File: src/rtl/miscv_pkg.sv
// Shared types and constants for the miscv fetch path.
//   XLEN / ADDR_W : instruction word and word-address widths
//   NOP_INSTR     : word driven to decode when nothing is valid
//   fetch_state_e : fetch control state
//   fetch_entry_t : one buffered {pc, instr} pair
package miscv_pkg;

    localparam int XLEN   = 16;
    localparam int ADDR_W = 16;

    localparam logic [XLEN-1:0] NOP_INSTR = 16'h0000;

    typedef enum logic [1:0] {
        S_BOOT,
        S_RUN,
        S_HALT
    } fetch_state_e;

    typedef struct packed {
        logic [ADDR_W-1:0] pc;
        logic [XLEN-1:0]   instr;
    } fetch_entry_t;

    // Word-address increment; wraps modulo 2^ADDR_W.
    function automatic logic [ADDR_W-1:0] pc_inc(input logic [ADDR_W-1:0] pc);
        return pc + ADDR_W'(1);
    endfunction

endpackage

File: src/rtl/fetch_buffer.sv
// Small FIFO of fetched {pc, instr} pairs sitting between Memory_Text and decode.
//   clk, rst   : clock, synchronous active-high reset
//   push       : write push_data at the tail
//   push_data  : {pc, instr} entry to store
//   pop        : drop the head entry (caller guarantees count != 0)
//   flush      : empty the FIFO; wins over push and pop
//   count      : number of valid entries
//   head       : oldest entry (meaningful only when count != 0)
module fetch_buffer
    import miscv_pkg::*;
#(
    parameter  int BUF_DEPTH = 2,
    localparam int CNT_W     = $clog2(BUF_DEPTH + 1),
    localparam int PTR_W     = (BUF_DEPTH > 1) ? $clog2(BUF_DEPTH) : 1
) (
    input  logic             clk,
    input  logic             rst,
    input  logic             push,
    input  fetch_entry_t     push_data,
    input  logic             pop,
    input  logic             flush,
    output logic [CNT_W-1:0] count,
    output fetch_entry_t     head
);

    fetch_entry_t     mem_q [BUF_DEPTH];
    fetch_entry_t     mem_d [BUF_DEPTH];
    logic [PTR_W-1:0] wr_q, wr_d;
    logic [PTR_W-1:0] rd_q, rd_d;
    logic [CNT_W-1:0] count_q, count_d;

    // Pointers wrap at BUF_DEPTH, which need not be a power of two.
    function automatic logic [PTR_W-1:0] ptr_inc(input logic [PTR_W-1:0] p);
        return (p == PTR_W'(BUF_DEPTH - 1)) ? '0 : p + PTR_W'(1);
    endfunction

    always_comb begin
        mem_d   = mem_q;
        wr_d    = wr_q;
        rd_d    = rd_q;
        count_d = count_q;
        if (flush) begin
            wr_d    = '0;
            rd_d    = '0;
            count_d = '0;
        end else begin
            // With count == BUF_DEPTH and pop, wr_q == rd_q: the slot being
            // overwritten is the head that decode is taking this cycle.
            if (push) begin
                mem_d[wr_q] = push_data;
                wr_d        = ptr_inc(wr_q);
            end
            if (pop) begin
                rd_d = ptr_inc(rd_q);
            end
            count_d = count_q + CNT_W'(push) - CNT_W'(pop);
        end
    end

    always_ff @(posedge clk) begin
        if (rst) begin
            mem_q   <= '{default: '0};
            wr_q    <= '0;
            rd_q    <= '0;
            count_q <= '0;
        end else begin
            mem_q   <= mem_d;
            wr_q    <= wr_d;
            rd_q    <= rd_d;
            count_q <= count_d;
        end
    end

    assign count = count_q;
    assign head  = mem_q[rd_q];

    // The issue credit check must never let a word arrive with no room for it.
    a_no_push_when_full: assert property (@(posedge clk) disable iff (rst)
        !(push && !flush && !pop && (count_q == CNT_W'(BUF_DEPTH))));

endmodule

File: src/rtl/instr_fetch.sv
// Fetch stage: holds the PC, issues one read per cycle to synchronous
// Memory_Text, tags returning words with their PC and hands (pc, instr)
// to decode over valid/ready. Handles branch redirect and halt.
//   clk, rst                  : clock, synchronous active-high reset
//   imem_addr/we/data, imem_q : Memory_Text port (read-only use; q is 1 cycle after addr)
//   redirect_valid/pc         : taken branch/jump to a word address
//   halt_req, halted          : stop issuing; halted once no read is outstanding
//   if_valid/ready/instr/pc   : decode handshake
module instr_fetch
    import miscv_pkg::*;
#(
    parameter logic [ADDR_W-1:0] RESET_PC  = 16'h0000,
    parameter int                BUF_DEPTH = 2
) (
    input  logic              clk,
    input  logic              rst,
    output logic [ADDR_W-1:0] imem_addr,
    output logic              imem_we,
    output logic [XLEN-1:0]   imem_data,
    input  logic [XLEN-1:0]   imem_q,
    input  logic              redirect_valid,
    input  logic [ADDR_W-1:0] redirect_pc,
    input  logic              halt_req,
    output logic              halted,
    output logic              if_valid,
    input  logic              if_ready,
    output logic [XLEN-1:0]   if_instr,
    output logic [ADDR_W-1:0] if_pc
);

    localparam int CNT_W = $clog2(BUF_DEPTH + 1);

    fetch_state_e      state_q, state_d;
    logic [ADDR_W-1:0] pc_q, pc_d;
    logic              inflight_q, inflight_d;
    logic [ADDR_W-1:0] inflight_pc_q, inflight_pc_d;

    logic              redir;
    logic              pop;
    logic              push;
    logic              issue;
    logic              credit_ok;
    logic [CNT_W:0]    occ;
    logic [ADDR_W-1:0] fetch_pc;
    logic [CNT_W-1:0]  buf_count;
    fetch_entry_t      buf_head;
    fetch_entry_t      push_entry;

    fetch_buffer #(.BUF_DEPTH(BUF_DEPTH)) u_buf (
        .clk      (clk),
        .rst      (rst),
        .push     (push),
        .push_data(push_entry),
        .pop      (pop),
        .flush    (redir),
        .count    (buf_count),
        .head     (buf_head)
    );

    always_comb begin
        // Redirects arriving during the boot cycle are dropped.
        redir      = redirect_valid && (state_q != S_BOOT);
        pop        = if_valid && if_ready;
        push       = inflight_q && !redir;
        push_entry = '{pc: inflight_pc_q, instr: imem_q};

        // Credit: entries that will still occupy the buffer after this cycle,
        // counting a head accepted now as already gone so that a two-entry
        // buffer can keep one read per cycle going while decode is draining.
        occ       = {1'b0, buf_count} + (CNT_W+1)'(inflight_q) - (CNT_W+1)'(pop);
        credit_ok = redir || (occ < (CNT_W+1)'(BUF_DEPTH));
        issue     = (state_q == S_RUN) && !halt_req && credit_ok;

        fetch_pc      = redir ? redirect_pc : pc_q;
        pc_d          = issue ? pc_inc(fetch_pc) : fetch_pc;
        inflight_d    = issue;
        inflight_pc_d = issue ? fetch_pc : inflight_pc_q;

        state_d = state_q;
        case (state_q)
            S_BOOT:  state_d = S_RUN;
            S_RUN:   if (halt_req)  state_d = S_HALT;
            S_HALT:  if (!halt_req) state_d = S_RUN;
            default: state_d = S_BOOT;
        endcase
    end

    always_ff @(posedge clk) begin
        if (rst) begin
            state_q       <= S_BOOT;
            pc_q          <= RESET_PC;
            inflight_q    <= 1'b0;
            inflight_pc_q <= '0;
        end else begin
            state_q       <= state_d;
            pc_q          <= pc_d;
            inflight_q    <= inflight_d;
            inflight_pc_q <= inflight_pc_d;
        end
    end

    // Memory_Text samples the address every cycle; a read only matters when
    // the inflight tag is set, so imem_addr can simply follow the fetch PC.
    assign imem_addr = fetch_pc;
    assign imem_we   = 1'b0;
    assign imem_data = '0;

    assign if_valid = (buf_count != '0);
    assign if_pc    = if_valid ? buf_head.pc    : '0;
    assign if_instr = if_valid ? buf_head.instr : NOP_INSTR;
    assign halted   = halt_req && !inflight_q;

endmodule

File: config.mk
export PLATFORM = asap7
export DESIGN_NAME = instr_fetch
export DESIGN_NICKNAME = d
export VERILOG_FILES = /design/src/rtl/miscv_pkg.sv /design/src/rtl/fetch_buffer.sv /design/src/rtl/instr_fetch.sv
export SDC_FILE = /design/constraint.sdc
export NUM_CORES = 1
export LEC_CHECK = 0
export ABC_AREA = 1
export BUFFER_PORTS_ARGS = -buffer_cell BUFx4_ASAP7_75t_R
export CAP_MARGIN = 20
export CORE_ASPECT_RATIO = 1.5
export CORE_MARGIN = 1
export CORE_UTILIZATION = 62
export CORNER = TC
export DETAILED_ROUTE_END_ITERATION = 10
export HOLD_SLACK_MARGIN = 3.0
export PLACE_DENSITY = 0.87
export SYNTH_ARGS = -nofsm -noshare
export SYNTH_HDL_FRONTEND = slang
export SYNTH_SLANG_ARGS = --single-unit
File: constraint.sdc
# times in ps, capacitances in fF
create_clock -name clk -period 490 [get_ports clk]
set_input_delay 147 -clock clk [delete_from_list [all_inputs] [get_ports clk]]
set_output_delay 147 -clock clk [all_outputs]
set_load 0.5 [all_outputs]
======== Word level (Yosys, flattened, before mapping) ========
Cells that the tools add are included.
W data, S select, Z words.
word-level totals
  input port bits ......................... 37
  bits in registers ....................... 103
  output and inout bits ................... 67
  logic and storage cells ................. 61
cells by class
  bitwise operators ....................... 3
  equal/unequal tests ..................... 4
  $add $sub $neg .......................... 7
  $lt $le $gt $ge ......................... 4
  reduce and logical (&&, ||, !) cells .... 17
  mux-type cells .......................... 15
operator list
  operator                 number
  $mux W32                 4
  $bwmux W64               1
  $mux W16                 4
  $demux W32 S1            1
  $add A16 B1 Y16 const B  1
  $logic_and A1 B1 Y1      7
  $pmux W2 S3              1
  $ge A2 B2 Y1 const B     2
  $mux W2                  2
  $ne A2 B2 Y1 const B     2
  $not A1 Y2               2
  $reduce_and A2 Y1        2
  $reduce_bool A2 Y1       2
  $add A2 B1 Y3            1
  $logic_not A1 Y1         3
  $lt A3 B2 Y1 const B     1
  $sub A3 B1 Y3            1
  $add A1 B1 Y1 const B    2
  $add A2 B1 Y2            1
  $eq A2 B1 Y1 const B     1
  $eq A2 B2 Y1 const B     1
  $logic_not A2 Y1         1
  $lt A2 B1 Y1 const B     1
  $mux W1                  2
  other kinds (4)          4

======== Depth between registers and ports, before layout ========
Gate-level depths: netlist of the first run.
  word-level depth ........................ 7
  mapped depth ............................ 12
  mapped depth without buffers ............ 10

======== Cells and area by module ========
From an unflattened synthesis of the first run, not the netlist that was laid out.
unflattened totals
  cells, all modules ...................... 810
  area total of the unflattened synthesis .. 96.840 µm²
modules (own cells, without submodules)
  module        times used  cells each  seq. area each (µm²)  area each (µm²)
  fetch_buffer  1           446         19.829                55.287
  instr_fetch   1           364         10.206                41.553

======== Worst setup path before layout of the first run ========
No wires, ideal clock.
  path kind ............................... input port to output port
  from .................................... input redirect_valid
  to ...................................... output imem_addr[15]
  buffers on the path ..................... 2
  stages .................................. 6
  slack ................................... 80.1 ps
  required time ........................... 343.0 ps
  data arrival time ....................... 262.9 ps
  cells stage by stage .................... BUFx6f NAND2x2 INVx2 NOR2x1 AO21x1 BUFx3
between the ends
  cells in the longest elaborated chain, start to end .. 2
ends and longest elaborated chain
  what                 RTL line           source
  start, declared      instr_fetch.sv:21  input logic redirect_valid,
  $logic_and A1 B1 Y1  instr_fetch.sv:62  redir = redirect_valid && (state_q != S_BOOT);
  $mux W16             instr_fetch.sv:74  fetch_pc = redir ? redirect_pc : pc_q;
  end, declared        instr_fetch.sv:17  output logic [ADDR_W-1:0] imem_addr,
No other way between the ends.

======== Final worst setup path of the first run ========
  from .................................... register u_buf.count_q[0] (netlist: u_buf.count[0])
  to ...................................... output if_instr[7]
between the ends
  cells in the longest elaborated chain, start to end .. 2
ends and longest elaborated chain
  what                    RTL line            source
  start, declared         fetch_buffer.sv:30  logic [CNT_W-1:0] count_q, count_d;
  start signal, assigned  fetch_buffer.sv:70  count_q <= count_d;
  $reduce_bool A2 Y1      instr_fetch.sv:108  assign if_valid = (buf_count != '0);
  $mux W16                instr_fetch.sv:110  assign if_instr = if_valid ? buf_head.instr : NOP_INSTR;
  end, declared           instr_fetch.sv:27   output logic [XLEN-1:0] if_instr,
No other way between the ends.

==> summary.txt, run 1 <==
Run status
  – Status: finished, final reports clean

Drt
  – # DRC: 0
  – DR vias: 5690
  – Post-Route WL: 1.57 mm
  – M2 WL: 551 um
  – Wire per inst: 1.91 um
  – TritonRoute pass-1 iters: 4
  – M3 WL: 842 um
  – Drt initial violations: 161
  – Vias per inst: 6.96
  – ANT nets after route: 0
  – M4 WL post-DR: 115 um

Final layout
  – Ratio of cells with drive above 1 in the final layout: 38.5%
  – Diode count: 0
  – Final nets: 746
  – Most frequent cells in the layout: DFFHQNx1, BUFx4, INVx1
  – Area growth syn-to-layout: 13.5%
  – Commonest non-fill, non-tap cell in the layout: DFFHQNx1

Clocking
  – Clock latency on the worst-skew pair: 68 ps
  – CTS tree: done
  – CTS Buf Count: 9
  – Hold_buf cts: 0
  – Clock buffer depth: 2
  – Clk root buf: BUFx4
  – CTS H-tree lvls: 3
  – Buffer count from post-CTS setup fixing: 0
  – Sink Count: 103
  – Resized Gates After CTS: 1
  – Clock Pin Slew Worst Setup and Hold Paths: 32 ps

Synth
  – Seq/Total Area, Yosys: 36.4%
  – Yosys cell types: 33
  – Syn Inst Count: 643
  – Flops & latches, synth: 103
  – Mapped cell area: 82.6 um^2
  – Mapped Avg Cell Area: 0.128 um^2
  – YS warnings: 1

Timing
  – Setup_tns: 0 ps
  – Hold Fails Final Rpt: 0
  – Clk_skew: 4.89 ps
  – Worst Max-Slew Pin Slew: 156 ps
  – Worst setup margin: 22.7 ps
  – F_max: 2140 MHz
  – Final setup viols: 0
  – Count of pins over their slew limit: 0
  – RSZ-0062 raised after global routing: false
  – Period utilization: 95.4%
  – Slew headroom: 51.2%
  – Period minus WS final: 467 ps

Pwr
  – Worst vdd ir: 2280 uV
  – Final Power: 0.527 mW
  – Cell Pwr Density: 5630 mW/mm^2
  – Leakage Power: 88.5 nW

Floorplanning
  – Die area: 184 um^2
  – Core Footprint: 131 um^2
  – Row cnt: 52
  – Initial core utilization: 62.9%
  – Die Span Y: 16.1 um
  – IO Pins: 104
  – Die width: 11.4 um

Hold path
  – Tightest Hold Check Type: reg2reg

Global routing
  – Pin count of the biggest net entering global routing: 49
  – Global-route wire length before repair: 2.59 mm
  – Gr usage total: 10.5%
  – Total gr overflow: 0
  – Vias in the first global route: 5534

Critical path
  – Worst EP arrival: 320 ps
  – Largest fanout on the critical path: 19
  – Startpoint type of the worst setup path: flop
  – Worst path required time: 343 ps
  – Nature of the critical path endpoint: output pin
  – Reg2Reg Setup Slack: 112 ps
  – Critical path type: reg2out

Run
  – Max Cap Viol: 0

Place
  – GP Congestion: 0.534
  – DP HPWL: 1.16 mm
  – Port bufs: 86
  – Dpl ws: 38.7 ps
## layout make-up
cell class | instances | area [um^2]
timing repair buffer | 103 | 10.5
inverter | 86 | 3.85
multi-input combinational | 389 | 43.1
sequential | 103 | 30.0
clock buffer | 11 | 1.47
tie | 17 | 0.744
fill | 684 | 37.5
clock inverter | 5 | 0.962
tap | 104 | 3.03
## registers in the layout, summed over array words and instances (netlist names)
signal and cells:
inflight_pc_q 16, inflight_q 1, pc_q 16, state_q 2, u_buf.count 2, u_buf.mem_q 64
u_buf.rd_q 1, u_buf.wr_q 1
## Yosys cell counts
| library cell | n | area, um^2 |
|---|---|---|
| AOI21x1 | 52 | 6.07 |
| AO21x1 | 50 | 4.37 |
| AND2x2 | 9 | 0.787 |
| BUFx8 | 1 | 0.175 |
| TIELOx1 | 1 | 0.0437 |
| OR3x1 | 2 | 0.175 |
| NAND3x2 | 5 | 1.46 |
| INVx3 | 1 | 0.0729 |
| OR4x1 | 16 | 1.63 |
| AND3x1 | 7 | 0.612 |
| INVx2 | 2 | 0.117 |
| BUFx3 | 6 | 0.525 |
| OA211x2 | 38 | 4.43 |
| NOR3x1 | 4 | 0.642 |
| NOR2x2 | 5 | 0.729 |
| OA21x2 | 71 | 7.25 |
| INVx1 | 83 | 3.63 |
| NOR3x2 | 1 | 0.292 |
| BUFx6f | 4 | 0.583 |
| BUFx2 | 50 | 3.65 |
| NAND2x2 | 16 | 2.33 |
| BUFx5 | 1 | 0.117 |
| OAI21x1 | 21 | 2.45 |
| AND2x4 | 3 | 0.437 |
| NAND3x1 | 18 | 2.89 |
| OR2x2 | 1 | 0.0875 |
| NOR2x1 | 18 | 1.57 |
| XNOR2x2 | 1 | 0.160 |
| AOI211x1 | 2 | 0.350 |
| XOR2x2 | 1 | 0.160 |
| NAND2x1 | 48 | 4.20 |
| BUFx12f | 2 | 0.525 |
| DFFHQNx1 | 103 | 30.0 |
## final timing paths
kind	startpoint	endpoint	cells after the start
max	u_buf.count[0]	if_instr[7]	5
min reg2reg	u_buf.mem_q[30]	u_buf.mem_q[30]	1
max reg2reg	state_q[0]	u_buf.mem_q[1]	7
min	u_buf.mem_q[30]	u_buf.mem_q[30]	1
## worst max-delay path: stages, from the launching register on
cell and delay, ps:
DFFHQNx1 70, AND2x2 51, INVx2 49, OA21x2 33
OA21x2 21, BUFx4 23
## report_power, final
group / total (mW) / internal, mW / switching, mW
clock network: 0.157 / 0.0644 / 0.0926
registers: 0.270 / 0.263 / 0.00790
logic: 0.0997 / 0.0428 / 0.0568
## metal layers
layer / global-route usage (%) / up-vias / share of wire (%)
M1: - / 2233 / -
M2: 21.3 / 3076 / 35
M3: 23.5 / 315 / 54
M4: 2.60 / 66 / 7.3
M5: 3.10 / 0 / 3.6
M6: 0 / 0 / 0
M7: 0 / - / 0
## cell families (layout without fill, tap and decap cells)
group           after synthesis  count (layout)  synth area share (%)
flops                       103             103                  36.4
buf+inv                     150             205                  11.4
other cells                   1              17                0.0530
simple gates                153             153                  21.6
xor+xnor                      2               2                 0.389
compound gates              234             234                  30.2
## metrics by stage
step | utilization [%] | std cells | hold WS (ps) | area, um^2
global placement | 69.6 | 802 | 55.1 | 91.2
global route | 71.4 | 818 | 56.0 | 93.7
floorplan | - | 659 | 54.0 | 83.3
finish | 71.4 | 818 | 54.5 | 93.7
detailed placement | 69.6 | 802 | 55.9 | 91.2
CTS | 71.4 | 818 | 54.9 | 93.7
Power figures use the tool's default switching activity.
==> run 2, diff against run 1 <==
CELL_PAD_IN_SITES_DETAIL_PLACEMENT = 1   (was not set)
CELL_PAD_IN_SITES_GLOBAL_PLACEMENT = 1   (was not set)
CORE_UTILIZATION = 49   (was 62)
PLACE_DENSITY = not set   (was 0.87)
PLACE_DENSITY_LB_ADDON = 0.1   (was not set)
==> summary.txt, run 2 (synthesis results as in run 1) <==
Final layout
  – Area growth syn-to-layout: 14.8%
  – Most frequent cells in the layout: DFFHQNx1, BUFx4, INVx1
  – Final Instance Area: 94.8 um^2 (+1.2%)
  – Diode count: 0 (unchanged)
  – Largest reg by FF count: u_buf.mem_q
  – Fin util: 57.5% (-14 points)
  – Final nets: 751 (+0.67%)
  – Top Registers: u_buf.mem_q (64), inflight_pc_q (16), pc_q (16)
  – Ratio of cells with drive above 1 in the final layout: 38.9% (+0.43 points)
  – Largest register FFs: 64 (unchanged)
  – Commonest non-fill, non-tap cell in the layout: DFFHQNx1

Hold path
  – Worst hold start: u_buf.mem_q[26]
  – Hold Crit Endpoint: u_buf.mem_q[26]
  – Tightest Hold Check Type: reg2reg
  – Worst hold stages: 1 (unchanged)

Clocking
  – Clock latency on the worst-skew pair: 66 ps (-2 ps)
  – Clock Pin Slew Worst Setup and Hold Paths: 30 ps (about the same)
  – CTS tree: done
  – Clk root buf: BUFx4
  – Sink Count: 103 (unchanged)
  – Hold_buf cts: 0 (unchanged)
  – Clock buffer depth: 2 (unchanged)
  – CTS Buf Count: 9 (unchanged)
  – CTS H-tree lvls: 3 (unchanged)

Run status
  – Status: finished, final reports clean

Critical path
  – Startpoint type of the worst setup path: primary input
  – RR Startpoint: inflight_q
  – Top delay family on crit path: buffers and inverters
  – Largest fanout on the critical path: 15 (-4)
  – Max stage delay cell, worst path: INVx3
  – Crit-path cells: BUFx4, INVx3, OAI21x1, NAND2x2, INVx2, BUFx4
  – Nature of the critical path endpoint: output pin
  – Critical path origin: redirect_valid
  – Critical path type: in2out
  – CP peak stage delay: 37 ps (-33 ps)
  – R2r endpoint: pc_q[5]
  – Worst EP arrival: 322 ps (+2 ps)
  – Worst Reg-to-Reg Cells: 6 (-1)
  – WP buf/inv: 4 (+2)
  – Critical path's most frequent cell: BUFx4
  – Worst path required time: 343 ps (about the same)
  – Reg2Reg Setup Slack: 133 ps (+21 ps)

Place
  – Placed inst area: 92.0 um^2 (+0.80%)
  – DP HPWL: 1.30 mm (+11%)
  – GP Congestion: 0.526 (-1.5%)
  – Port bufs: 86 (unchanged)

Global routing
  – Vias in the first global route: 5755 (+4.0%)
  – GR M3 Demand/Resource: 21.9% (-1.6 points)
  – GRT busiest layer: M3
  – Pin count of the biggest net entering global routing: 37 (-24%)
  – GRT M4 Usage: 1.81% (-0.79 points)
  – Gr usage total: 9.58% (-0.89 points)
  – Global-route wire length before repair: 2.84 mm (+9.9%)
  – M2 Resource Use GR: 19.9% (-1.4 points)
  – Total gr overflow: 0 (unchanged)

Drt
  – ANT nets after route: 0 (unchanged)
  – TritonRoute pass-1 iters: 3 (-1)
  – Drt initial violations: 82 (-49%)
  – Post-Route WL: 1.76 mm (+12%)
  – Wire per inst: 2.10 um (+9.9%)
  – DR vias: 5658 (-0.56%)
  – M2 WL: 663 um (+20%)
  – Vias per inst: 6.78 (-2.6%)
  – # DRC: 0 (unchanged)
  – M4 WL post-DR: 86 um (-25%)
  – M3 WL: 959 um (+14%)

Timing
  – Count of pins over their slew limit: 0 (unchanged)
  – Worst Max-Slew Pin Slew: 160 ps (+4.04 ps)
  – Final setup viols: 0 (unchanged)
  – Period utilization: 95.7% (+0.33 points)
  – Setup_tns: 0 ps (unchanged)
  – Period minus WS final: 469 ps (+1.62 ps)
  – Clk_skew: 5.02 ps (+0.135 ps)
  – F_max: 2130 MHz (-0.35%)
  – Hold Fails Final Rpt: 0 (unchanged)
  – RSZ-0062 raised after global routing: false
  – Slew headroom: 49.9% (-1.3 points)

Floorplanning
  – IO Pins: 104 (unchanged)
  – Core Footprint: 165 um^2 (+26%)
  – Row cnt: 58 (+12%)
  – Initial core utilization: 50.1% (-13 points)
  – Die area: 225 um^2 (+22%)
  – Die Span Y: 17.9 um (+11%)
  – Die width: 12.6 um (+10%)

Run
  – Max Cap Viol: 0 (unchanged)

Pwr
  – Leakage Power: 90.7 nW (+2.5%)
  – Final Power: 0.561 mW (+6.5%)
  – Cell Pwr Density: 5920 mW/mm^2 (+5.2%)
  – Worst vdd ir: 3030 uV (+33%)
==> run 2: worst max path at each step <==
| stage | depth (start not counted) | slack [ps] | endpoint |
|---|---|---|---|
| final | 6 | 21 | imem_addr[6] |
| after floorplan | 6 | 80 | imem_addr[15] |
| after global placement | 6 | 25 | imem_addr[6] |
| after detailed placement | 6 | 21 | imem_addr[6] |
| after CTS | 6 | 7 | imem_addr[14] |
| after global routing | 5 | 9 | if_instr[3] |
==> run 2: repair_timing <==
| item | 4_1_cts | 5_1_grt |
|---|---|---|
| gates resized for setup | 1 | 0 |
| setup buffers | 0 | 2 |
| hold endpoints to repair | 0 | 0 |
| pin swaps | 0 | 1 |
| setup endpoints to repair | 16 | 2 |
==> run 2: power by group <==
part / switching (mW) / total [mW] / internal (mW)
registers: 0.00802 / 0.271 / 0.263
clock network: 0.0852 / 0.188 / 0.103
logic: 0.0580 / 0.102 / 0.0444
==> run 2: through the flow <==
stage / cells / hold slack (ps) / setup WS [ps]
floorplan: 659 / 54.0 / 80.1
CTS: 833 / 54.8 / 7.00
global route: 835 / 56.4 / 9.39
global placement: 817 / 55.1 / 25.0
finish: 835 / 54.3 / 21.1
detailed placement: 817 / 55.6 / 21.1
==> run 2: final cells by class <==
cell class	instances	area, um^2
tap	116	3.38
clock inverter	1	0.102
timing repair buffer	108	11.1
fill	1231	70.1
inverter	86	3.85
clock buffer	15	2.49
sequential	103	30.0
multi-input combinational	389	43.1
tie	17	0.744
==> run 2: layer usage <==
layer,vias up,part of all wire [%]
M6,0,0
M4,65,4.9
M3,225,55
M7,-,0
M2,3124,38
M5,0,2.7
M1,2244,-
==> run 3, diff against run 2 <==
ABC_AREA = not set   (was 1)
CORE_UTILIZATION = 48   (was 49)
==> summary.txt, run 3 <==
Drt
  – M2 WL: 586 um (-12%)
  – # DRC: 0 (unchanged)
  – ANT nets after route: 0 (unchanged)
  – Wire per inst: 1.94 um (-7.7%)
  – DR vias: 5155 (-8.9%)
  – TritonRoute pass-1 iters: 4 (+1)
  – M4 WL post-DR: 73 um (-15%)
  – Vias per inst: 6.70 (-1.1%)
  – Drt initial violations: 101 (+23%)
  – M3 WL: 774 um (-19%)
  – Post-Route WL: 1.49 mm (-15%)

Pwr
  – Final Power: 0.483 mW (-14%)
  – Worst vdd ir: 1810 uV (-40%)
  – Leakage Power: 86.2 nW (-5.0%)
  – Cell Pwr Density: 5590 mW/mm^2 (-5.6%)

Clocking
  – Clock buffer depth: 2 (unchanged)
  – Sink Count: 103 (unchanged)
  – Clock Pin Slew Worst Setup and Hold Paths: 32 ps (+2 ps)
  – Clock latency on the worst-skew pair: 67 ps (about the same)
  – Clk root buf: BUFx4
  – CTS Buf Count: 9 (unchanged)
  – Buffer count from post-CTS setup fixing: 0 (unchanged)
  – CTS tree: done
  – Resized Gates After CTS: 0 (-1)
  – CTS H-tree lvls: 3 (unchanged)
  – Hold_buf cts: 0 (unchanged)

Hold path
  – Worst hold stages: 2 (+1)
  – Tightest Hold Check Type: reg2reg
  – Hold Crit Endpoint: u_buf.mem_q[4]
  – Worst hold start: u_buf.mem_q[4]

Global routing
  – GR M3 Demand/Resource: 18.6% (-3.3 points)
  – M2 Resource Use GR: 18.7% (-1.2 points)
  – Vias in the first global route: 5152 (-10%)
  – GRT M4 Usage: 2.01% (+0.20 points)
  – Global-route wire length before repair: 2.44 mm (-14%)
  – GRT busiest layer: M2
  – Total gr overflow: 0 (unchanged)
  – Gr usage total: 8.74% (-0.85 points)
  – Pin count of the biggest net entering global routing: 50 (+35%)

Run
  – Max Cap Viol: 0 (unchanged)

Synth
  – YS warnings: 1 (unchanged)
  – Main synth FF type: DFFHQNx1
  – Mapped cell area: 75.6 um^2 (-8.4%)
  – Top post-synthesis cells by count: OA211x2, NAND2x1, DFFHQNx1, BUFx2, INVx1
  – Area contributors post-synth: DFFHQNx1, OA211x2, NAND2x1
  – Seq/Total Area, Yosys: 39.7% (+3.4 points)
  – Yosys cell types: 35 (+6.1%)
  – Mapped Avg Cell Area: 0.128 um^2 (-0.55%)
  – Async SR Flop Fraction: 0% (unchanged)
  – Count leader, synth: OA211x2
  – Yosys top cell area share: 39.7% (+3.4 points)
  – Syn Inst Count: 592 (-7.9%)
  – Flops & latches, synth: 103 (unchanged)
  – Synth area leader: DFFHQNx1

Floorplanning
  – Core Footprint: 154 um^2 (-6.4%)
  – Die width: 12.2 um (-2.8%)
  – Die Span Y: 17.4 um (-3.0%)
  – Row cnt: 56 (-3.4%)
  – Die area: 213 um^2 (-5.7%)
  – Initial core utilization: 49.0% (-1.1 points)
  – IO Pins: 104 (unchanged)

Timing
  – Final setup viols: 0 (unchanged)
  – Worst Max-Slew Pin Slew: 144 ps (-16.5 ps)
  – Period utilization: 96.2% (+0.52 points)
  – Setup_tns: 0 ps (unchanged)
  – F_max: 2120 MHz (-0.54%)
  – Hold Fails Final Rpt: 0 (unchanged)
  – RSZ-0062 raised after global routing: false
  – Period minus WS final: 471 ps (+2.55 ps)
  – Count of pins over their slew limit: 0 (unchanged)
  – Slew headroom: 55.1% (+5.1 points)
  – Clk_skew: 4.73 ps (-0.294 ps)

Final layout
  – Layout fillers: 1116 (-9.3%)
  – Most frequent cells in the layout: OA211x2, NAND2x1, DFFHQNx1
  – Ratio of cells with drive above 1 in the final layout: 45.5% (+6.6 points)
  – Largest reg by FF count: u_buf.mem_q
  – Commonest non-fill, non-tap cell in the layout: OA211x2
  – Final nets: 689 (-8.3%)
  – Top Registers: u_buf.mem_q (64), inflight_pc_q (16), pc_q (16)
  – Diode count: 0 (unchanged)
  – Area growth syn-to-layout: 14.3%
  – Largest register FFs: 64 (unchanged)

Critical path
  – Worst Reg-to-Reg Cells: 8 (+2)
  – CP peak stage delay: 76 ps (+39 ps)
  – Startpoint type of the worst setup path: flop
  – Nature of the critical path endpoint: output pin
  – Max stage delay cell, worst path: DFFHQNx1
  – Reg2Reg Setup Slack: 115 ps (-18 ps)
  – Critical path type: reg2out
  – RR Startpoint: state_q[0]
  – Crit-path cells: NAND2x2, NAND2x1, BUFx3, NAND2x1, OA21x2, BUFx4
  – Largest fanout on the critical path: 12 (-3)
  – Critical path's most frequent cell: NAND2x1
  – Worst path required time: 343 ps (about the same)
  – R2r endpoint: u_buf.mem_q[27]
  – Worst EP arrival: 324 ps (+3 ps)

Place
  – GP Congestion: 0.516 (-2.0%)
  – DP HPWL: 1.09 mm (-16%)
  – Port bufs: 86 (unchanged)

Run status
  – Status: finished, final reports clean
run 3: report_power, final:
part           switching, mW  total (mW)  internal [mW]  leakage (nW)
sequential            0.0103       0.273          0.262          22.8
clock                 0.0888       0.132         0.0435          1.81
combinational         0.0358      0.0776         0.0417          61.5
run 3: worst max-delay path, delay by kind of cell (launching register included):
kind / cells / cell delay (ps)
and+or+nand+nor: 3 / 85
DFF: 1 / 76
buffers and inverters: 2 / 63
AOI/OAI and AO/OA: 1 / 29
run 3: logic make-up after synthesis:
group	after synthesis	share of synthesized area [%]
AND/OR/NAND/NOR	195	24.2
buffers and inverters	125	10.6
AO/OA/AOI/OAI	160	23.7
XOR/XNOR	7	1.50
adder cells (fa/ha/maj)	1	0.174
flip-flops	103	39.7
other	1	0.0579
run 3: final cells by class:
type	count	area (um^2)	share of cell area [%]
tie	17	0.744	0.861
multi-input combinational	363	37.5	43.4
sequential	103	30.0	34.8
inverter	55	2.42	2.80
timing repair buffer	103	10.7	12.4
clock inverter	6	0.729	0.844
clock buffer	10	1.04	1.20
tap	112	3.27	3.78
run 3: worst max path at each step:
stage	to	start	slack, ps	cells past startpoint
final	imem_addr[15]	state_q[0]	19	6
after global routing	imem_addr[15]	state_q[0]	4	6
after CTS	imem_addr[15]	state_q[0]	16	6
after floorplan	imem_addr[1]	redirect_valid	50	6
after detailed placement	imem_addr[3]	redirect_valid	22	6
after global placement	imem_addr[3]	redirect_valid	25	6
run 3: through the flow:
step	hold WS [ps]	area (um^2)	utilization, %	worst slack, ps	cells
floorplan	73.9	76.3	-	49.7	608
global placement	75.1	84.6	54.8	25.1	753
detailed placement	75.5	84.6	54.8	22.4	753
CTS	75.1	86.4	56.0	15.7	769
global route	76.6	86.4	56.0	4.40	769
finish	74.9	86.4	56.0	18.6	769
run 3: metal layers:
| layer | share of wire [%] | vias to the layer above |
|---|---|---|
| M5 | 3.9 | 0 |
| M1 | - | 2078 |
| M2 | 39 | 2822 |
| M4 | 4.9 | 73 |
| M7 | 0 | - |
| M6 | 0 | 0 |
| M3 | 52 | 182 |
